Note: the PDK is modified. The flow below ran on IHP SG13G2 with a modified .lib file, in which the cells' delays, pin capacitances and power were randomly rescaled. The results are therefore not those of the original IHP SG13G2. The other PDK files (.lef, .gds, wire RC) are unchanged.

$ cat src/rtl/trap_integrator_stage_if.sv
`default_nettype none
// ---------------------------------------------------------------------------
// trap_integrator_stage_if : sample/control/status bundle of the integrator
// Rev 1.0
// ---------------------------------------------------------------------------
interface trap_integrator_stage_if #(
  parameter int IN_W      = 22,
  parameter int ACC_W     = 26,
  parameter int OUT_SHIFT = 0,
  parameter int CNT_W     = 16
);
  logic                               CLR;
  logic                               HOLD;
  logic                               IN_VALID;
  logic signed [IN_W-1:0]             DATAIN;
  logic                               OVF_CLR;
  logic                               OUT_VALID;
  logic signed [ACC_W-OUT_SHIFT-1:0]  DATAOUT;
  logic                               ACC_OVF;
  logic [CNT_W-1:0]                   SAMPLE_CNT;

  modport master (
    output CLR, HOLD, IN_VALID, DATAIN, OVF_CLR,
    input  OUT_VALID, DATAOUT, ACC_OVF, SAMPLE_CNT
  );

  modport slave (
    input  CLR, HOLD, IN_VALID, DATAIN, OVF_CLR,
    output OUT_VALID, DATAOUT, ACC_OVF, SAMPLE_CNT
  );
endinterface
`default_nettype wire

$ cat src/rtl/trap_integrator_stage.sv
`default_nettype none
// ---------------------------------------------------------------------------
// trap_integrator_stage : wrap/saturate accumulator with rounded, shifted output
// Rev 1.0
// ---------------------------------------------------------------------------
module trap_integrator_stage #(
  parameter int IN_W      = 22,
  parameter int ACC_W     = 26,
  parameter int OUT_SHIFT = 0,
  parameter int SAT_EN    = 0,
  parameter int CNT_W     = 16
) (
  input  wire logic              SYS_CLK,
  input  wire logic              RESET_N,
  trap_integrator_stage_if.slave bus
);

  localparam int c_out_w = ACC_W - OUT_SHIFT;
  localparam int c_ext_w = ACC_W + 1 - IN_W;
  localparam logic [ACC_W-1:0] c_acc_max = {1'b0, {(ACC_W-1){1'b1}}};
  localparam logic [ACC_W-1:0] c_acc_min = {1'b1, {(ACC_W-1){1'b0}}};

  logic signed [ACC_W-1:0]   acc_q, acc_d;
  logic                      v1_q, v1_d;
  logic signed [c_out_w-1:0] dout_q, dout_d;
  logic                      oval_q, oval_d;
  logic                      ovf_q, ovf_d;
  logic [CNT_W-1:0]          cnt_q, cnt_d;

  logic                      w_accept;
  logic [ACC_W:0]            w_sum;
  logic                      w_sum_ovf;
  logic signed [c_out_w-1:0] w_rnd;

  assign w_accept  = bus.IN_VALID & ~bus.HOLD & ~bus.CLR;
  // One guard bit: the top two bits of the sum disagree exactly on overflow.
  assign w_sum     = {acc_q[ACC_W-1], acc_q} + {{c_ext_w{bus.DATAIN[IN_W-1]}}, bus.DATAIN};
  assign w_sum_ovf = w_sum[ACC_W] ^ w_sum[ACC_W-1];

  generate
    if (OUT_SHIFT == 0) begin : g_round_pass
      assign w_rnd = acc_q;
    end else begin : g_round_half_up
      localparam logic [c_out_w-1:0] c_out_max = {1'b0, {(c_out_w-1){1'b1}}};
      logic [c_out_w:0] w_rsum;
      // Adding half an LSB then shifting equals floor-shift plus the first dropped bit.
      assign w_rsum = {acc_q[ACC_W-1], acc_q[ACC_W-1:OUT_SHIFT]}
                    + {{c_out_w{1'b0}}, acc_q[OUT_SHIFT-1]};
      assign w_rnd  = (w_rsum[c_out_w] ^ w_rsum[c_out_w-1]) ? c_out_max
                                                            : w_rsum[c_out_w-1:0];
    end
  endgenerate

  always_comb begin
    acc_d  = acc_q;
    v1_d   = w_accept;
    dout_d = dout_q;
    oval_d = 1'b0;
    ovf_d  = ovf_q & ~bus.OVF_CLR;
    cnt_d  = cnt_q;
    if (bus.CLR) begin
      acc_d  = '0;
      dout_d = '0;
      cnt_d  = '0;
    end else begin
      if (w_accept) begin
        if (w_sum_ovf && (SAT_EN != 0)) begin
          acc_d = w_sum[ACC_W] ? c_acc_min : c_acc_max;
        end else begin
          acc_d = w_sum[ACC_W-1:0];
        end
        if (w_sum_ovf) begin
          ovf_d = 1'b1;
        end
        if (cnt_q != {CNT_W{1'b1}}) begin
          cnt_d = cnt_q + CNT_W'(1);
        end
      end
      if (v1_q) begin
        dout_d = w_rnd;
        oval_d = 1'b1;
      end
    end
  end

  always_ff @(posedge SYS_CLK or negedge RESET_N) begin
    if (!RESET_N) begin
      acc_q  <= '0;
      v1_q   <= 1'b0;
      dout_q <= '0;
      oval_q <= 1'b0;
      ovf_q  <= 1'b0;
      cnt_q  <= '0;
    end else begin
      acc_q  <= acc_d;
      v1_q   <= v1_d;
      dout_q <= dout_d;
      oval_q <= oval_d;
      ovf_q  <= ovf_d;
      cnt_q  <= cnt_d;
    end
  end

  assign bus.OUT_VALID  = oval_q;
  assign bus.DATAOUT    = dout_q;
  assign bus.ACC_OVF    = ovf_q;
  assign bus.SAMPLE_CNT = cnt_q;

endmodule
`default_nettype wire

$ cat src/flat_wrapper.sv
// flat-port wrapper written by rule: the top's interface ports become plain ports
module trap_integrator_stage_flat 
#(
  parameter int IN_W      = 22,
  parameter int ACC_W     = 26,
  parameter int OUT_SHIFT = 0,
  parameter int SAT_EN    = 0,
  parameter int CNT_W     = 16
)
  (SYS_CLK, RESET_N, bus_CLR, bus_HOLD, bus_IN_VALID, bus_DATAIN, bus_OVF_CLR, bus_OUT_VALID, bus_DATAOUT, bus_ACC_OVF, bus_SAMPLE_CNT);
  trap_integrator_stage_if #(.IN_W(IN_W), .ACC_W(ACC_W), .OUT_SHIFT(OUT_SHIFT), .CNT_W(CNT_W)) bus_i ();
  input  wire logic SYS_CLK;
  input  wire logic RESET_N;
  input wire logic [$bits(bus_i.CLR)-1:0] bus_CLR;
  input wire logic [$bits(bus_i.HOLD)-1:0] bus_HOLD;
  input wire logic [$bits(bus_i.IN_VALID)-1:0] bus_IN_VALID;
  input wire logic [$bits(bus_i.DATAIN)-1:0] bus_DATAIN;
  input wire logic [$bits(bus_i.OVF_CLR)-1:0] bus_OVF_CLR;
  output wire logic [$bits(bus_i.OUT_VALID)-1:0] bus_OUT_VALID;
  output wire logic [$bits(bus_i.DATAOUT)-1:0] bus_DATAOUT;
  output wire logic [$bits(bus_i.ACC_OVF)-1:0] bus_ACC_OVF;
  output wire logic [$bits(bus_i.SAMPLE_CNT)-1:0] bus_SAMPLE_CNT;
  assign bus_i.CLR = bus_CLR;
  assign bus_i.HOLD = bus_HOLD;
  assign bus_i.IN_VALID = bus_IN_VALID;
  assign bus_i.DATAIN = bus_DATAIN;
  assign bus_i.OVF_CLR = bus_OVF_CLR;
  assign bus_OUT_VALID = bus_i.OUT_VALID;
  assign bus_DATAOUT = bus_i.DATAOUT;
  assign bus_ACC_OVF = bus_i.ACC_OVF;
  assign bus_SAMPLE_CNT = bus_i.SAMPLE_CNT;
  trap_integrator_stage #(.IN_W(IN_W), .ACC_W(ACC_W), .OUT_SHIFT(OUT_SHIFT), .SAT_EN(SAT_EN), .CNT_W(CNT_W)) u_core (.SYS_CLK(SYS_CLK), .RESET_N(RESET_N), .bus(bus_i));
endmodule
$ cat config.mk
export PLATFORM = ihp-sg13g2
export DESIGN_NAME = trap_integrator_stage_flat
export DESIGN_NICKNAME = d
export VERILOG_FILES = /design/src/rtl/trap_integrator_stage_if.sv /design/src/rtl/trap_integrator_stage.sv /design/src/flat_wrapper.sv
export SDC_FILE = /design/constraint.sdc
export NUM_CORES = 1
export LEC_CHECK = 0
export BUFFER_PORTS_ARGS = -buffer_cell sg13g2_buf_2
export CAP_MARGIN = 20
export CORE_MARGIN = 20
export CORE_UTILIZATION = 55
export DETAILED_ROUTE_END_ITERATION = 7
export LIB_FILES = /design/modified/sg13g2_stdcell_typ_1p20V_25C.lib
export PLACE_DENSITY = 0.86
export SYNTH_ARGS = -nofsm -noshare
export SYNTH_HDL_FRONTEND = slang
export SYNTH_SLANG_ARGS = --single-unit
$ cat constraint.sdc
create_clock -name SYS_CLK -period 3.7 [get_ports SYS_CLK]
set_clock_uncertainty 0.15 [all_clocks]
set_input_delay 1.11 -clock SYS_CLK [delete_from_list [all_inputs] [get_ports SYS_CLK]]
set_output_delay 1.11 -clock SYS_CLK [all_outputs]
set_load 0.05 [all_outputs]
$ cat ihp-sg13g2_excerpts/config.mk
# From ihp-sg13g2/config.mk (excerpt)
# The design's config.mk overrides what is set with ?=.
export DONT_USE_CELLS += \
sg13g2_lgcp_1 \
sg13g2_sighold \
sg13g2_slgcp_1 \
sg13g2_dfrbp_2
export MIN_ROUTING_LAYER    ?= Metal2
export MAX_ROUTING_LAYER    ?= Metal5
$ cat ihp-sg13g2_excerpts/tech.lef
# From ihp-sg13g2/lef/sg13g2_tech.lef (excerpt)
LAYER Metal2
  TYPE ROUTING ;
  DIRECTION VERTICAL ;
  PITCH 0.48 ;
  WIDTH 0.20 ;
END Metal2
LAYER Metal3
  TYPE ROUTING ;
  DIRECTION HORIZONTAL ;
  PITCH 0.42 ;
  WIDTH 0.20 ;
END Metal3
LAYER Metal4
  TYPE ROUTING ;
  DIRECTION VERTICAL ;
  PITCH 0.48 ;
  WIDTH 0.20 ;
END Metal4
LAYER Metal5
  TYPE ROUTING ;
  DIRECTION HORIZONTAL ;
  PITCH 0.42 ;
  WIDTH 0.20 ;
END Metal5
# From ihp-sg13g2/lef/sg13g2_stdcell.lef (excerpt)
SITE CoreSite
  CLASS CORE ;
  SIZE 0.48 BY 3.78 ;
END CoreSite
$ cat ihp-sg13g2_excerpts/setRC.tcl
# From ihp-sg13g2/setRC.tcl (excerpt)
# Resistance in kohm and capacitance in pF, per um of wire. Final timing uses extracted values instead.
set_layer_rc -layer Metal2 -resistance 2.53519E-03 -capacitance 1.69121E-04
set_layer_rc -layer Metal3 -resistance 1.54329E-03 -capacitance 1.82832E-04
set_layer_rc -layer Metal4 -resistance 6.31424E-04 -capacitance 1.66454E-04
set_layer_rc -layer Metal5 -resistance 6.84051E-04 -capacitance 8.57431E-05
set_wire_rc -signal -resistance 2.07259E-03 -capacitance 1.73072E-04
set_wire_rc -clock -resistance 2.48603E-03 -capacitance 1.44812E-04
$ cat ihp-sg13g2_excerpts/modified/cells.lib
/* modified .lib (not the original values) */
/* Excerpt of the modified library that the flow read. Cells: for some kinds of gate, the type with
   the most total area after synthesis of the first run. Some cells of the worst setup path after
   synthesis of the first run are included. Delay tables are given for some arcs of that path, cut
   to the rows and columns near its slews and loads. Where several tables fit an arc's edges, the
   slowest sets its delay; tables that set no delay on this path are left out. The other tables are
   samples, cut to their first index points. Other cells, attributes and tables are omitted. */
/* /design/modified/sg13g2_stdcell_typ_1p20V_25C.lib (modified) */
library (sg13g2_stdcell_typ_1p20V_25C) {
  delay_model : table_lookup;
  capacitive_load_unit (1,pf);
  leakage_power_unit : "1pW";
  time_unit : "1ns";
  voltage_unit : "1V";
  input_threshold_pct_fall : 50;
  input_threshold_pct_rise : 50;
  nom_voltage : 1.2;
  output_threshold_pct_fall : 50;
  output_threshold_pct_rise : 50;
  slew_lower_threshold_pct_fall : 20;
  slew_lower_threshold_pct_rise : 20;
  slew_upper_threshold_pct_fall : 80;
  slew_upper_threshold_pct_rise : 80;
  power_lut_template (POWER_7x7ds1) {
    variable_1 : input_transition_time;
    variable_2 : total_output_net_capacitance;
  }
  lu_table_template (TIMING_DELAY_7x7ds1) {
    variable_1 : input_net_transition;
    variable_2 : total_output_net_capacitance;
  }
  power_lut_template (passive_POWER_7x1ds1) {
    variable_1 : input_transition_time;
  }
  cell (sg13g2_a21oi_1) {
    area : 9.072;
    cell_leakage_power : 137.372;
    pin (Y) {
      direction : "output";
      function : "!((A1*A2)+B1)";
      max_capacitance : 0.3;
      timing () {
        related_pin : "A1";
        timing_sense : negative_unate;
        timing_type : combinational;
        cell_rise (TIMING_DELAY_7x7ds1) {
          index_1 ("0.0186, 0.0966");
          index_2 ("0.001, 0.0234");
          values ( \
            "0.0483175, 0.184064", \
            "0.0748272, 0.217497" \
          );
        }
      }
      internal_power () {
        related_pin : "B1";
        rise_power (POWER_7x7ds1) {
          index_1 ("0.0186, 0.0966");
          index_2 ("0.001, 0.0234");
          values ( \
            "0.00154335, 0.00185128", \
            "0.00150244, 0.00168001" \
          );
        }
      }
    }
    pin (A1) {
      direction : "input";
      capacitance : 0.00256183;
    }
    pin (A2) {
      direction : "input";
      capacitance : 0.00259207;
    }
    pin (B1) {
      direction : "input";
      capacitance : 0.00244655;
    }
  }
  cell (sg13g2_and2_1) {
    area : 9.072;
    cell_leakage_power : 180.269;
    pin (X) {
      direction : "output";
      function : "(A*B)";
      max_capacitance : 0.3;
      timing () {
        related_pin : "A";
        timing_sense : positive_unate;
        timing_type : combinational;
        cell_rise (TIMING_DELAY_7x7ds1) {
          index_1 ("0.0186, 0.0966, 0.174");
          index_2 ("0.001, 0.0234, 0.039");
          values ( \
            "0.0689494, 0.140485, 0.185936", \
            "0.102427, 0.174975, 0.220347", \
            "0.124395, 0.197803, 0.24341" \
          );
        }
      }
    }
    pin (A) {
      direction : "input";
      capacitance : 0.0019832;
    }
    pin (B) {
      direction : "input";
      capacitance : 0.00197817;
    }
  }
  cell (sg13g2_buf_1) {
    area : 7.2576;
    cell_leakage_power : 100.388;
    pin (X) {
      direction : "output";
      function : "A";
      max_capacitance : 0.3;
    }
    pin (A) {
      direction : "input";
      capacitance : 0.00203705;
    }
  }
  cell (sg13g2_buf_16) {
    area : 45.36;
    pin (X) {
      direction : "output";
      function : "A";
      max_capacitance : 4.8;
      timing () {
        related_pin : "A";
        timing_sense : positive_unate;
        timing_type : combinational;
        cell_fall (TIMING_DELAY_7x7ds1) {
          index_1 ("0.0186, 0.0966");
          index_2 ("0.001, 0.3744");
          values ( \
            "0.0681727, 0.139925", \
            "0.10817, 0.181319" \
          );
        }
      }
    }
    pin (A) {
      direction : "input";
      capacitance : 0.0153449;
    }
  }
  cell (sg13g2_dfrbpq_1) {
    area : 48.9888;
    cell_leakage_power : 597.304;
    pin (Q) {
      direction : "output";
      function : "IQ";
      max_capacitance : 0.3;
      timing () {
        related_pin : "CLK";
        timing_sense : non_unate;
        timing_type : rising_edge;
        cell_rise (TIMING_DELAY_7x7ds1) {
          index_1 ("0.0186, 0.0966");
          index_2 ("0.001, 0.0234, 0.039");
          values ( \
            "0.187574, 0.265867, 0.317846", \
            "0.23266, 0.311642, 0.363761" \
          );
        }
      }
    }
    pin (CLK) {
      direction : "input";
      capacitance : 0.00304665;
      internal_power () {
        rise_power (passive_POWER_7x1ds1) {
          index_1 ("0.0186, 0.0966");
          values ( \
            "0.0082851, 0.00799537" \
          );
        }
      }
    }
    pin (D) {
      direction : "input";
      capacitance : 0.00156158;
    }
    pin (RESET_B) {
      direction : "input";
      capacitance : 0.00559533;
    }
    ff (IQ,IQN) {
      clear : "RESET_B'";
      clocked_on : "CLK";
      next_state : "D";
    }
  }
  cell (sg13g2_inv_1) {
    area : 5.4432;
    cell_leakage_power : 55.4428;
    pin (Y) {
      direction : "output";
      function : "!(A)";
      max_capacitance : 0.3;
      timing () {
        related_pin : "A";
        timing_sense : negative_unate;
        timing_type : combinational;
        cell_rise (TIMING_DELAY_7x7ds1) {
          index_1 ("0.0186, 0.0966, 0.174");
          index_2 ("0.001, 0.0234");
          values ( \
            "0.0246776, 0.101876", \
            "0.0478001, 0.152855", \
            "0.0593512, 0.193236" \
          );
        }
      }
    }
    pin (A) {
      direction : "input";
      capacitance : 0.00223661;
    }
  }
  cell (sg13g2_mux2_1) {
    area : 18.144;
    cell_leakage_power : 307.924;
    pin (X) {
      direction : "output";
      function : "(!S*A0)+(S*A1)";
      max_capacitance : 0.3;
      timing () {
        related_pin : "S";
        timing_sense : negative_unate;
        timing_type : combinational;
        when : "(A0 * !A1)";
        cell_rise (TIMING_DELAY_7x7ds1) {
          index_1 ("0.0966, 0.174, 0.3294");
          index_2 ("0.001, 0.0234");
          values ( \
            "0.15184, 0.222573", \
            "0.172964, 0.243671", \
            "0.202947, 0.273719" \
          );
        }
      }
    }
    pin (A0) {
      direction : "input";
      capacitance : 0.00208541;
    }
    pin (A1) {
      direction : "input";
      capacitance : 0.00216346;
    }
    pin (S) {
      direction : "input";
      capacitance : 0.00378773;
    }
  }
  cell (sg13g2_nand2_1) {
    area : 7.2576;
    cell_leakage_power : 108.869;
    pin (Y) {
      direction : "output";
      function : "!(A*B)";
      max_capacitance : 0.3;
    }
    pin (A) {
      direction : "input";
      capacitance : 0.00230874;
    }
    pin (B) {
      direction : "input";
      capacitance : 0.0023825;
    }
  }
  cell (sg13g2_nand4_1) {
    area : 10.8864;
    pin (Y) {
      direction : "output";
      function : "!(A*B*C*D)";
      max_capacitance : 0.3;
      timing () {
        related_pin : "B";
        timing_sense : negative_unate;
        timing_type : combinational;
        cell_fall (TIMING_DELAY_7x7ds1) {
          index_1 ("0.0186, 0.0966, 0.174, 0.3294");
          index_2 ("0.001, 0.0234, 0.039");
          values ( \
            "0.121079, 0.423637, 0.631604", \
            "0.165078, 0.478082, 0.68707", \
            "0.196411, 0.529712, 0.740236", \
            "0.241686, 0.623608, 0.84292" \
          );
        }
      }
    }
    pin (A) {
      direction : "input";
      capacitance : 0.00229682;
    }
    pin (B) {
      direction : "input";
      capacitance : 0.00240827;
    }
    pin (C) {
      direction : "input";
      capacitance : 0.00242326;
    }
    pin (D) {
      direction : "input";
      capacitance : 0.00239947;
    }
  }
  cell (sg13g2_nor2_1) {
    area : 7.2576;
    cell_leakage_power : 71.3142;
    pin (Y) {
      direction : "output";
      function : "!(A+B)";
      max_capacitance : 0.3;
      internal_power () {
        related_pin : "B";
        rise_power (POWER_7x7ds1) {
          index_1 ("0.0186, 0.0966, 0.174");
          index_2 ("0.001, 0.0234, 0.039");
          values ( \
            "0.00165321, 0.00196243, 0.00196429", \
            "0.00159147, 0.00177497, 0.00180125", \
            "0.00170552, 0.0017586, 0.00177269" \
          );
        }
      }
    }
    pin (A) {
      direction : "input";
      capacitance : 0.00276702;
    }
    pin (B) {
      direction : "input";
      capacitance : 0.00265634;
    }
  }
  cell (sg13g2_nor3_2) {
    area : 16.3296;
    pin (Y) {
      direction : "output";
      function : "!(A+B+C)";
      max_capacitance : 0.6;
      timing () {
        related_pin : "A";
        timing_sense : negative_unate;
        timing_type : combinational;
        cell_rise (TIMING_DELAY_7x7ds1) {
          index_1 ("0.0186, 0.0966");
          index_2 ("0.001, 0.0468");
          values ( \
            "0.0726132, 0.285494", \
            "0.098686, 0.313946" \
          );
        }
      }
    }
    pin (A) {
      direction : "input";
      capacitance : 0.00524132;
    }
    pin (B) {
      direction : "input";
      capacitance : 0.00523414;
    }
    pin (C) {
      direction : "input";
      capacitance : 0.00507038;
    }
  }
  cell (sg13g2_o21ai_1) {
    area : 9.072;
    cell_leakage_power : 122.841;
    pin (Y) {
      direction : "output";
      function : "!((A1+A2)*B1)";
      max_capacitance : 0.3;
      timing () {
        related_pin : "A2";
        timing_sense : negative_unate;
        timing_type : combinational;
        cell_rise (TIMING_DELAY_7x7ds1) {
          index_1 ("0.0966, 0.174, 0.3294");
          index_2 ("0.001, 0.0234");
          values ( \
            "0.0878974, 0.251992", \
            "0.108542, 0.286795", \
            "0.138326, 0.351492" \
          );
        }
      }
    }
    pin (A1) {
      direction : "input";
      capacitance : 0.0030344;
    }
    pin (A2) {
      direction : "input";
      capacitance : 0.00300654;
    }
    pin (B1) {
      direction : "input";
      capacitance : 0.00288867;
    }
  }
  cell (sg13g2_or2_1) {
    area : 9.072;
    pin (X) {
      direction : "output";
      function : "(A+B)";
      max_capacitance : 0.3;
      timing () {
        related_pin : "A";
        timing_sense : positive_unate;
        timing_type : combinational;
        cell_rise (TIMING_DELAY_7x7ds1) {
          index_1 ("0.0966, 0.174");
          index_2 ("0.001, 0.0234");
          values ( \
            "0.131878, 0.225639", \
            "0.165671, 0.260658" \
          );
        }
      }
    }
    pin (A) {
      direction : "input";
      capacitance : 0.00271563;
    }
    pin (B) {
      direction : "input";
      capacitance : 0.00252683;
    }
  }
  cell (sg13g2_or3_1) {
    area : 12.7008;
    cell_leakage_power : 118.265;
    pin (X) {
      direction : "output";
      function : "(A+B+C)";
      max_capacitance : 0.3;
    }
    pin (A) {
      direction : "input";
      capacitance : 0.00285365;
    }
    pin (B) {
      direction : "input";
      capacitance : 0.00278039;
    }
    pin (C) {
      direction : "input";
      capacitance : 0.00264339;
    }
  }
  cell (sg13g2_xnor2_1) {
    area : 14.5152;
    cell_leakage_power : 173.343;
    pin (Y) {
      direction : "output";
      function : "!(A^B)";
      max_capacitance : 0.3;
      timing () {
        related_pin : "B";
        timing_sense : positive_unate;
        timing_type : combinational;
        when : "A";
        cell_fall (TIMING_DELAY_7x7ds1) {
          index_1 ("0.0186, 0.0966");
          index_2 ("0.001, 0.0234");
          values ( \
            "0.0956801, 0.217043", \
            "0.138264, 0.262836" \
          );
        }
      }
    }
    pin (A) {
      direction : "input";
      capacitance : 0.00421634;
    }
    pin (B) {
      direction : "input";
      capacitance : 0.00381623;
    }
  }
}
The following results are with the modified .lib, not the original.
* Yosys cells after proc, flatten, opt, wreduce, memory -nomap -nowiden
Cells that the tools add are included.
Word-level totals: flip-flop bits (word level) 71, latch bits 0, bits in writable memories 0, memory bits (read-only) 0, input port bits 28, output and inout bits 44, word-level logic and storage cells 32, memories 0
Operators by class: add/sub/neg operators 2, $mul 0, div/mod/pow operators 0, $lt $le $gt $ge 0, eq/ne operators 1, shifts and indexed selects 0, muxes and demuxes 12, bitwise gates (word level) 7, reductions and logical operators 4
Operators by type and width (number):
- 2-to-1 mux 26 bit | 4
- 2-to-1 mux 16 bit | 3
- adder 26 x 22 -> 27 bit | 1
- adder 16 x 1 -> 16 bit (second input constant) | 1
- inequality test 16 bit (second input constant) | 1
- nonzero test 2 bit | 3
- 2-to-1 mux 1 bit | 5
- bitwise AND 1 bit | 3
- NOT 1 bit | 3
- AND reduction 2 bit | 1
- XOR 1 bit | 1

* Longest topological paths before layout
Gate-level depths: netlist of the first run.
word-level depth 5, mapped depth 12, depth with buffers taken out 10

* Worst setup path after synthesis of the first run
OpenSTA, ideal clock, no wires.
kind in2reg, start input port bus_DATAIN[5], end register u_core.acc_q[14], library setup time 0.142 ns, arrival 2.724 ns, required time 3.408 ns, path slack 0.684 ns, stages on the path 11, path buffers 1, cells stage by stage buf_16 xnor2_1 nor3_2 nand3_1 o21ai_1 nand3b_1 nand4_1 nand4_1 or2_1 nand4_1 mux2_1
Between the ends: cells in the longest elaborated chain, start to end 3
RTL lines:
- start: declaration | line flat_wrapper.sv:17 | input wire logic [$bits(bus_i.DATAIN)-1:0] bus_DATAIN;
- adder 26 x 22 -> 27 bit | line trap_integrator_stage.sv:37 | assign w_sum = {acc_q[ACC_W-1], acc_q} + {{c_ext_w{bus.DATAIN[IN_W-1]}}, bus.DATAIN};
- 2-to-1 mux 26 bit | line trap_integrator_stage.sv:66 | if (w_accept) begin
- 2-to-1 mux 26 bit | line trap_integrator_stage.sv:61 | if (bus.CLR) begin
- end signal: assignment | line trap_integrator_stage.sv:88 | acc_q <= '0;
- end signal: assignment | line trap_integrator_stage.sv:95 | acc_q <= acc_d;
- end: declaration | line trap_integrator_stage.sv:23 | logic signed [ACC_W-1:0] acc_q, acc_d;
Every way passes these cells. The select of a mux whose other input is x is not followed. A chain may end at the register's enable or synchronous reset.

* Worst setup path in the final report of the first run
Ends and elaborated chain as after synthesis.

* The excerpt's cells in the synthesized netlist of the first run
Cells by type:
- dfrbpq_1 | number 71, total area 3478.2 µm²
- nor2_1 | number 67, total area 486.3 µm²
- a21oi_1 | number 47, total area 426.4 µm²
- xnor2_1 | number 27, total area 391.9 µm²
- nand2_1 | number 48, total area 348.4 µm²
- o21ai_1 | number 26, total area 235.9 µm²
- mux2_1 | number 12, total area 217.7 µm²
- and2_1 | number 21, total area 190.5 µm²
- buf_1 | number 26, total area 188.7 µm²
- buf_16 | number 3, total area 136.1 µm²
- nand4_1 | number 11, total area 119.8 µm²
- inv_1 | number 20, total area 108.9 µm²
- or3_1 | number 7, total area 88.9 µm²
- or2_1 | number 4, total area 36.3 µm²
- nor3_2 | number 2, total area 32.7 µm²
- other types (22) | number 167, total area 1966.8 µm²
- all cells | number 559, total area 8453.3 µm²

* Slew, load and delay along the worst setup path after synthesis of the first run
OpenSTA, ideal clock, no wires.
Launch: kind in2reg, input arrival 1.1100 ns
Arc by arc:
- buf_16 | arc A -> X, transitions fall -> fall, input slew 0.0000 ns, load capacitance 0.0219 pF, cell delay 0.0626 ns
- xnor2_1 | arc B -> Y, transitions fall -> fall, input slew 0.0210 ns, load capacitance 0.0053 pF, cell delay 0.1203 ns
- nor3_2 | arc A -> Y, transitions fall -> rise, input slew 0.0700 ns, load capacitance 0.0094 pF, cell delay 0.1293 ns
- nand3_1 | arc B -> Y, transitions rise -> fall, input slew 0.1062 ns, load capacitance 0.0028 pF, cell delay 0.1587 ns
- o21ai_1 | arc A2 -> Y, transitions fall -> rise, input slew 0.0992 ns, load capacitance 0.0065 pF, cell delay 0.1287 ns
- nand3b_1 | arc A_N -> Y, transitions rise -> rise, input slew 0.1092 ns, load capacitance 0.0095 pF, cell delay 0.1981 ns
- nand4_1 | arc B -> Y, transitions rise -> fall, input slew 0.1054 ns, load capacitance 0.0023 pF, cell delay 0.1874 ns
- nand4_1 | arc C -> Y, transitions fall -> rise, input slew 0.1307 ns, load capacitance 0.0050 pF, cell delay 0.1494 ns
- or2_1 | arc A -> X, transitions rise -> rise, input slew 0.1074 ns, load capacitance 0.0025 pF, cell delay 0.1428 ns
- nand4_1 | arc B -> Y, transitions rise -> fall, input slew 0.0343 ns, load capacitance 0.0038 pF, cell delay 0.1674 ns
- mux2_1 | arc S -> X, transitions fall -> rise, input slew 0.1525 ns, load capacitance 0.0016 pF, cell delay 0.1688 ns
End of the path: arrival 2.7237 ns, required time 3.4080 ns, path slack 0.6844 ns

The following results are with the modified .lib, not the original.
==> results of run 1 <==
[worst paths after layout]
kind	cells after the start	slack [ns]	to
min	2	0.23	u_core.bus.SAMPLE_CNT[15]
max	11	0.64	u_core.acc_q[14]
max reg2reg	10	1.18	u_core.acc_q[14]
min in group asynchronous	1	0.87	u_core.bus.DATAOUT[19]
max in group asynchronous	3	1.89	u_core.bus.SAMPLE_CNT[9]
min reg2reg	2	0.23	u_core.bus.SAMPLE_CNT[15]
[cell usage after synthesis, drive strengths merged]
library cell and number:
dfrbpq 71, a21o 13, nor2 67, a221oi 7
or3 8, a21oi 49, and2 21, and3 11
mux2 12, o21ai 26, nor2b 16, nor4 4
nand4 11, buf 41, inv 21, or4 2
nand3b 5, nor3 15, and4 1, nand3 22
a22oi 1, xnor2 27, nand2 48, or2 8
xor2 20, nand2b 32
[logic make-up (layout without fill, tap and decap cells)]
kind of cell / Yosys count / in the layout / share of synthesized area, %
multiplexers: 12 / 12 / 2.58
AO/OA/AOI/OAI: 96 / 96 / 11.5
buffers and inverters: 62 / 155 / 8.01
XOR/XNOR: 47 / 47 / 8.07
AND/OR/NAND/NOR: 271 / 271 / 28.7
flip-flops: 71 / 71 / 41.1
[stage by stage]
stage	power [W]	instance area [um2]
floorplan	0.000956	8450
global placement	0.000986	8810
detailed placement	0.000997	8810
CTS	0.00161	9330
global route	0.00166	9330
finish	0.00160	9330
[worst max-delay path: cells and delay by family]
family / cells / cell delay [ns]
mux: 1 / 0.19
simple gates: 7 / 1.40
compound gates: 1 / 0.16
xor+xnor: 1 / 0.16
buf+inv: 1 / 0.10
[power by group through the flow]
stage	Clock, W	Sequential (W)	Combinational (W)
global route	0.000647	0.000827	0.000186
finish	0.000608	0.000824	0.000168
global placement	0	0.000831	0.000156
detailed placement	0	0.000833	0.000165
floorplan	0	0.000831	0.000125
CTS	0.000618	0.000824	0.000166
[registers in the layout, indices dropped and copies added (netlist names)]
register               flops
u_core.bus.OUT_VALID       1
u_core.acc_q              26
u_core.bus.SAMPLE_CNT     16
u_core.bus.ACC_OVF         1
u_core.v1_q                1
u_core.bus.DATAOUT        26
[routing by layer]
layer   track usage (%)  vias to the layer above
Metal5                0                        -
Metal4            0.206                        2
Metal3             11.7                      151
Metal2             22.1                     1859
Metal1                -                     2100
[cell type report]
| cell class | instances | area, um2 |
|---|---|---|
| Sequential cell | 71 | 3480 |
| Clock buffer | 26 | 523 |
| Timing Repair Buffer | 108 | 913 |
| Fill cell | 762 | 5590 |
| Multi-Input combinational cell | 426 | 4300 |
| Inverter | 21 | 116 |
==> impl_metrics.json, run 1 <==
{
  "status": "complete, but fails checks",
  "violations": "fanout limit",
  "metal4_length_um": 795,
  "p_leak_nw": 481,
  "fmax_mhz": 327,
  "syn_area_mm2": 0.00845,
  "r2r-start": "u_core.acc_q[5]",
  "io_buffers": 71,
  "fp.coreArea_mm2": 0.0149,
  "hp-start": "u_core.bus.SAMPLE_CNT[15]",
  "internal-power_w": 0.00126,
  "worst_ep_required_time_ns": 3.76,
  "viasPerCell": 6.31,
  "wl_per_cell_um": 24.2,
  "antenna_found_initial": 0,
  "crit_chain": "buf_2 > xnor2_1 > nor3_2 > nand3_1 > o21ai_1 > nand3b_1 > nand4_1 > nand4_1 > nand4_1 > nand4_1 > mux2_1",
  "hpwl_um": 12300,
  "fin_crit_sh_pct": 82.7,
  "synth.largest_area_cell": "dfrbpq_1",
  "post-cts-setup-buffers": 0,
  "numPlacedInstances": 626,
  "tap_cells": 0,
  "crit_type": "in -> reg",
  "cts_tree": "built",
  "ys_types": 37,
  "seq_power_share_pct": 51.5,
  "metal2_length_um": 8520,
  "maxSlewHeadroom_pct": 85.8,
  "postSynthCellCount": 559,
  "drc": 0,
  "drive_gt1_share_pct": 16.9,
  "antenna_left": 0,
  "ys_seq_area_share_pct": 41.1,
  "vias": 4112,
  "syn-num-nets": 587,
  "drv_slew": 0,
  "clk-insertion-delay-late_ns": 0.35,
  "grt_pass1_wl_um": 25400,
  "power.switching_w": 0.000343,
  "clock_sinks": 71,
  "hp-class": "reg -> reg",
  "combPwrFrac_pct": 10.5,
  "die_w_um": 164,
  "initial_core_util_pct": 56.7,
  "pre_cts_ws_ns": 0.341,
  "drv_fanout": 1,
  "grt_pass1_vias": 4063,
  "grt_max_degree": 17,
  "max_cap_viol_count": 0,
  "die_area_mm2": 0.0269,
  "swShare_pct": 21.4,
  "place_congestion": 0.498,
  "cts.repair.resized": 0,
  "drtPass1Iterations": 4,
  "fin_crit_ns": 3.06,
  "final_cell_count_no_fill": 652,
  "dieHeight_um": 164,
  "synth-seq-cells": 71,
  "rsz0062_at_grt": "false",
  "crit_top_cell": "nand4_1",
  "setup_slack_ns": 0.639,
  "drt-total-wl_um": 15800,
  "top_layer_used": "Metal5",
  "cts_hold_buf": 0,
  "num_rows": 32,
  "fin_util_pct": 62.5,
  "synth_area_per_cell_um2": 15.1,
  "htree_levels": 4,
  "antenna_cells": 0,
  "path_max_fanout": 8,
  "netlist.area_leader.share_pct": 41.1,
  "hold_ws_ns": 0.225,
  "fin_setup_tns_ns": 0,
  "fin_nets": 673,
  "num_io_pins": 72,
  "metal3_length_um": 6470,
  "grt_overflow": 0,
  "startpoint": "bus_DATAIN[5]",
  "critical-path-max-stage-delay_ns": 0.25,
  "cts_root_buf": "buf_4",
  "crit_arrival_ns": 3.12,
  "track_usage_pct": 8.17,
  "syn2layout_area_growth_pct": 10.3,
  "numCtsBuffers": 17,
  "hold_viol": 0,
  "clk_pin_slew_worst_paths_ns": 0.04,
  "drtIter0Drc": 216,
  "slowest_stage": "nand3b_1",
  "cts_buffer_depth": 2,
  "tightest_slew_ns": 0.356,
  "ir_drop_v": 0.00169,
  "clkPwrFrac_pct": 38.0,
  "layout.cells.most_common_list": "buf_2, dfrbpq_1, nor2_1",
  "crit_path_start_kind": "input pin",
  "setup_viol": 0,
  "cp-end-kind": "register",
  "p_per_area_mw_per_mm2": 171,
  "synth.area.top_cells": "dfrbpq_1, nor2_1, a21oi_1",
  "yosysWarnings": 1
}
(Power assumes the default switching activity.)
==> run 2: changes to the inputs <==
- CORE_UTILIZATION: 55 -> 53
- PLACE_DENSITY: 0.86 -> 0.87
- clock period: 3.7 -> 2.8 ns (I/O delays scaled with it)
The following results are with the modified .lib, not the original.
==> run 2 against run 1 <==
Net effect: the run still ends with fanout limit unresolved; die area up 2.8%; register-to-register slack got worse by 0.81 ns; design area is 2.4% higher; critical endpoint unchanged; flip-flop and latch count unchanged; largest power group unchanged; hold slack worse by 0.018 ns; utilization grew 0.26 points; first-iteration DRC count is 11% lower; count of clock-buffer cells in the layout did not move; critical path depth is 1 higher; global-route usage fell by 0.33 points; routed wire length fell by 0.18%; largest cell class unchanged.
==> impl_metrics.json, run 2 (synthesized netlist as in run 1, its figures left out) <==
{
  "holdPathEnd": "u_core.bus.SAMPLE_CNT[15]",
  "place_congestion": 0.513,
  "clk_pin_slew_worst_paths_ns": 0.04,
  "status": "complete, but fails checks",
  "p_leak_nw": 483,
  "viasPerCell": 6.11,
  "grt_pass1_vias": 4165,
  "tap_cells": 0,
  "numPlacedInstances": 654,
  "holdPathStages": 2,
  "top_layer_used": "Metal4",
  "drv_slew": 0,
  "num_io_pins": 72,
  "final_common_cell": "buf_2",
  "fmax_mhz": 377,
  "pre_cts_ws_ns": -0.148,
  "cts_hold_buf": 0,
  "initial_core_util_pct": 55.6,
  "crit_type": "in -> reg",
  "ir_drop_v": 0.00251,
  "post-cts-setup-buffers": 0,
  "clock_sinks": 71,
  "die_area_mm2": 0.0277,
  "rsz0062_at_grt": "false",
  "swShare_pct": 21.8,
  "track_usage_pct": 7.84,
  "fp.coreArea_mm2": 0.0152,
  "fill_cells": 787,
  "hp-start": "u_core.bus.SAMPLE_CNT[15]",
  "numCtsBuffers": 17,
  "fin_crit_ns": 2.65,
  "syn2layout_area_growth_pct": 13.0,
  "fin_nets": 701,
  "grt_pass1_wl_um": 25700,
  "clk-insertion-delay-late_ns": 0.35,
  "setup_viol": 0,
  "cts_buffer_depth": 2,
  "internal-power_w": 0.00167,
  "io_buffers": 71,
  "hpwl_um": 12400,
  "die_w_um": 166,
  "reg2reg_to": "u_core.acc_q[14]",
  "power.switching_w": 0.000464,
  "r2r-start": "u_core.acc_q[5]",
  "antenna_found_initial": 0,
  "metal4_length_um": 537,
  "hold_ws_ns": 0.207,
  "p_per_area_mw_per_mm2": 223,
  "path_max_fanout": 4,
  "drtIter0Drc": 192,
  "hp-class": "reg -> reg",
  "drc": 0,
  "fin_crit_sh_pct": 94.7,
  "drive_gt1_share_pct": 16.5,
  "metal2_length_um": 8930,
  "worst_ep_required_time_ns": 2.86,
  "combPwrFrac_pct": 10.8,
  "num_rows": 32,
  "hold_viol": 0,
  "wl_per_cell_um": 23.2,
  "maxSlewHeadroom_pct": 88.6,
  "max_cap_viol_count": 0,
  "cts_tree": "built",
  "tightest_slew_ns": 0.285,
  "dieHeight_um": 166,
  "antenna_cells": 0,
  "rr_worst_depth": 11,
  "r2r_slack_ns": 0.37,
  "final_cell_count_no_fill": 680,
  "cts.repair.resized": 0,
  "clkPwrFrac_pct": 38.2,
  "metal3_length_um": 6310,
  "drtPass1Iterations": 4,
  "cts_root_buf": "buf_4",
  "cp-end-kind": "register",
  "htree_levels": 4,
  "antenna_left": 0,
  "seq_power_share_pct": 51.0,
  "setup_slack_ns": 0.148,
  "layout.cells.most_common_list": "buf_2, dfrbpq_1, nor2_1",
  "drt-total-wl_um": 15800,
  "grt_max_degree": 17,
  "crit_arrival_ns": 2.71,
  "drv_fanout": 1,
  "crit_path_start_kind": "input pin",
  "violations": "fanout limit",
  "grt_overflow": 0,
  "vias": 4156
}
==> run 2: cell types whose count changed in the layout (fill, tap and decap cells not counted), sizes merged <==
cell	previous run	this run
buf	134	162
==> run 2: per-stage QoR <==
stage          power [W]  util, %  instance area [um2]  TNS (ns)
2_1_floorplan    0.00126        -                 8450         0
3_3_place_gp     0.00131     59.3                 9030    -0.180
3_5_place_dp     0.00133     59.3                 9030     -1.04
4_1_cts          0.00215     62.8                 9550         0
5_1_grt          0.00222     62.8                 9550         0
6_report         0.00213     62.8                 9550         0
==> run 2: area by class of cell <==
cell class,count,area [um2],share of cell area (%)
Multi-Input combinational cell,426,4300,45.0
Sequential cell,71,3480,36.4
Clock buffer,26,523,5.47
Inverter,21,116,1.22
Timing Repair Buffer,136,1130,11.9
==> run 2: per-layer routing <==
layer | GRT usage [%] | vias up
Metal1 | - | 2165
Metal2 | 21.2 | 1868
Metal5 | 0 | -
Metal3 | 11.2 | 123
Metal4 | 0.162 | 0
==> run 2: worst max-delay path, stage by stage <==
cell	delay, ns
buf_2	0.07
buf_1	0.09
and3_1	0.09
o21ai_1	0.08
a21oi_1	0.12
nor3_1	0.12
nand3b_1	0.28
nand4_1	0.17
nand4_1	0.30
nand4_1	0.15
nand4_1	0.23
mux2_1	0.18
==> run 2: worst max-delay path by stage <==
stage | from | to | slack [ns]
2_1_floorplan | bus_DATAIN[5] | u_core.acc_q[14] | 0.05
3_3_place_gp | bus_DATAIN[5] | u_core.acc_q[14] | -0.06
3_5_place_dp | bus_DATAIN[5] | u_core.acc_q[14] | -0.15
4_1_cts | bus_DATAIN[5] | u_core.acc_q[14] | 0.20
5_1_grt | bus_DATAIN[5] | u_core.acc_q[14] | 0.04
6_report | bus_DATAIN[5] | u_core.acc_q[14] | 0.15
==> run 2: power by group through the flow <==
stage          sequential, W  combinational [W]  clock [W]
4_1_cts              0.00109           0.000230   0.000827
6_report             0.00109           0.000231   0.000814
3_5_place_dp         0.00110           0.000229          0
3_3_place_gp         0.00110           0.000217          0
2_1_floorplan        0.00110           0.000166          0
5_1_grt              0.00109           0.000259   0.000869
==> run 3: changes to the inputs <==
- ABC_AREA: default -> 1
- CORE_UTILIZATION: 53 -> 55
- clock period: 2.8 -> 2.45 ns (I/O delays scaled with it)
The following results are with the modified .lib, not the original.
==> run 3 against run 2 <==
Net effect: register-to-register slack lost 0.71 ns; critical path depth is 12 higher; largest power group unchanged; design area grew 5.1%; the flow finishes with violations (fanout limit, setup timing); first-iteration DRC count grew 88%; via count up 14%; total power increased by 18%; sequential power is 13% higher; largest cell class is now sequential cells; non-clock buffer count up 108; routed wire length is 25% higher.
==> impl_metrics.json, run 3 <==
{
  "p_leak_nw": 272,
  "clock_sinks": 71,
  "fin_setup_tns_ns": -6.21,
  "fin_area_mm2": 0.0100,
  "metal4_length_um": 2140,
  "drv_slew": 0,
  "postSynthCellCount": 514,
  "crit_buf_inv": 1,
  "critical-path-max-stage-delay_ns": 0.18,
  "drtPass1Iterations": 5,
  "slowest_stage": "nor2b_2",
  "reg2reg_to": "u_core.acc_q[25]",
  "drc": 0,
  "synth.area.top_cells": "dfrbpq_1, nor2_1, a22oi_1",
  "yosysWarnings": 1,
  "crit_top_cell": "nor2b_2",
  "hold_ws_ns": 0.226,
  "antenna_cells": 0,
  "grt_max_degree": 17,
  "die_w_um": 155,
  "violations": "fanout limit, setup timing",
  "drt-total-wl_um": 19700,
  "startpoint": "bus_DATAIN[2]",
  "crit_arrival_ns": 2.98,
  "tightest_slew_ns": 0.357,
  "setup_slack_ns": -0.475,
  "metal3_length_um": 7210,
  "ir_drop_v": 0.00492,
  "layout.cells.most_common_list": "buf_1, buf_2, inv_1",
  "fin_util_pct": 79.8,
  "crit_path_start_kind": "input pin",
  "vias": 4755,
  "synth_common_cells": "inv_1, nor2_1, dfrbpq_1",
  "cp-end-kind": "register",
  "cts_root_buf": "buf_4",
  "fin_crit_sh_pct": 119,
  "p_per_area_mw_per_mm2": 251,
  "ys_types": 30,
  "maxSlewHeadroom_pct": 85.8,
  "hold_viol": 0,
  "crit_chain": "buf_16 > xor2_1 > nor2b_2 > nor2b_2 > nor2b_2 > nor2b_2 > nor3_2 > nor2b_2 > nor3_2 > nor2b_2 > nor3_2 > nor2b_2 > nor3_2 > nor2b_2 > nor3_2 > nor2b_2 > nor3_2 > nor2b_2 > nor2b_2 > nor2b_2 > nor2b_2 > nor2b_2 > o21ai_1 > o21ai_1",
  "initial_core_util_pct": 57.8,
  "path_max_fanout": 3,
  "hp-start": "u_core.bus.SAMPLE_CNT[15]",
  "max_cap_viol_count": 0,
  "hpwl_um": 12000,
  "grt_overflow": 0,
  "syn-num-nets": 542,
  "drtIter0Drc": 360,
  "rr_worst_depth": 23,
  "worst_ep_required_time_ns": 2.50,
  "io_buffers": 71,
  "fp.coreArea_mm2": 0.0126,
  "place_congestion": 0.510,
  "grt_pass1_wl_um": 30300,
  "crit_cells": 24,
  "antenna_left": 0,
  "synth.largest_area_cell": "dfrbpq_1",
  "numCtsBuffers": 17,
  "yosysMostFrequentCell": "inv_1",
  "cts_hold_buf": 0,
  "cts_buffer_depth": 2,
  "num_io_pins": 72,
  "drv_fanout": 1,
  "r2r-start": "u_core.acc_q[2]",
  "placed_area_mm2": 0.00848,
  "num_rows": 29,
  "viasPerCell": 6.16,
  "path_delay_family": "simple AND/OR/NAND/NOR gates",
  "synth-main-ff-cell": "dfrbpq_1",
  "dieHeight_um": 155,
  "fin_nets": 787,
  "htree_levels": 4,
  "drive_gt1_share_pct": 29.8,
  "fmax_mhz": 342,
  "endpoint": "u_core.acc_q[25]",
  "metal2_length_um": 10300,
  "netlist.area_leader.share_pct": 47.8,
  "fin_crit_ns": 2.93,
  "wl_per_cell_um": 25.5,
  "rsz0062_at_grt": "true",
  "r2r_slack_ns": -0.34,
  "tap_cells": 0,
  "grt_pass1_vias": 4551,
  "die_area_mm2": 0.0240,
  "synth-seq-cells": 71,
  "crit_type": "in -> reg",
  "clk_pin_slew_worst_paths_ns": 0.04,
  "clk-insertion-delay-late_ns": 0.35,
  "syn_area_mm2": 0.00727,
  "final_common_cell": "buf_1",
  "synth_area_per_cell_um2": 14.1,
  "status": "complete, but fails checks",
  "syn2layout_area_growth_pct": 38.0,
  "setup_viol": 24,
  "track_usage_pct": 11.2,
  "cts_tree": "built",
  "antenna_found_initial": 0,
  "ys_seq_area_share_pct": 47.8,
  "hp-class": "reg -> reg"
}
==> run 3: changes by cell type after synthesis, moves of 22 or more <==
cell,previous run,this run
nor2_1,67,91
inv_1,20,92
a21oi_1,47,21
a22oi_1,1,50
xnor2_1,27,5
nand2b_1,32,9
nand2_1,48,21
==> run 3: layout make-up <==
type,count,area (um2)
inverter,100,584
timing repair buffer,244,2040
sequential,71,3490
clock buffer,32,566
fill,460,2540
multi-input combinational,325,3360
==> run 3: how the worst min path moves through the flow <==
stage	to	depth (start not counted)	slack, ns
5_1_grt	u_core.bus.SAMPLE_CNT[15]	2	0.24
6_report	u_core.bus.SAMPLE_CNT[15]	2	0.23
4_1_cts	u_core.bus.DATAOUT[7]	2	0.22
3_5_place_dp	u_core.bus.DATAOUT[7]	2	0.21
3_3_place_gp	u_core.bus.SAMPLE_CNT[15]	2	0.20
2_1_floorplan	u_core.bus.DATAOUT[22]	2	0.19
==> run 3: logic make-up after synthesis <==
group / count (synthesis) / synth area share (%)
DFF: 71 / 47.8
buffers and inverters: 118 / 9.68
AOI/OAI and AO/OA: 105 / 14.8
and+or+nand+nor: 212 / 26.1
xor gates and xnor gates: 8 / 1.60
==> run 3: timing repair <==
action | CTS | global route
gates cloned | 0 | 0
setup endpoints to repair | 17 | 34
gates resized for setup | 28 | 58
setup buffers | 104 | 26
pin swaps | 10 | 29
==> run 3: worst register-to-register path, stage by stage, from the launching register on <==
cell and delay, ns:
dfrbpq_1 0.26, xor2_1 0.21, nor2b_2 0.18, nor2b_2 0.06, nor2b_2 0.09, nor2b_2 0.06
nor3_2 0.11, nor2b_2 0.06, nor3_2 0.12, nor2b_2 0.07, nor3_2 0.12, nor2b_2 0.06
nor3_2 0.13, nor2b_2 0.06, nor3_2 0.14, nor2b_2 0.07, nor3_2 0.11, nor2b_2 0.06
nor2b_2 0.08, nor2b_2 0.06, nor2b_2 0.09, nor2b_2 0.06, o21ai_1 0.12, o21ai_1 0.09
==> run 3: metal layers <==
layer | global-route usage, % | up-vias | share of wire (%)
Metal1 | - | 2231 | -
Metal2 | 30.5 | 2159 | 52
Metal3 | 14.3 | 354 | 37
Metal4 | 2.24 | 11 | 11
Metal5 | 0 | - | 0.35
==> run 3: where the power goes <==
| part | internal (W) | switching [W] | total [W] |
|---|---|---|---|
| Clock | 0.000611 | 0.000353 | 0.000964 |
| Sequential | 0.00121 | 0.0000236 | 0.00123 |
| Combinational | 0.000125 | 0.000196 | 0.000321 |
==> run 3: per-stage QoR <==
stage,total power [W],instances,worst slack (ns)
2_1_floorplan,0.00139,514,-0.212
3_3_place_gp,0.00148,661,-0.384
3_5_place_dp,0.00149,661,-0.564
4_1_cts,0.00249,795,-0.136
5_1_grt,0.00260,772,-0.524
6_report,0.00252,772,-0.475
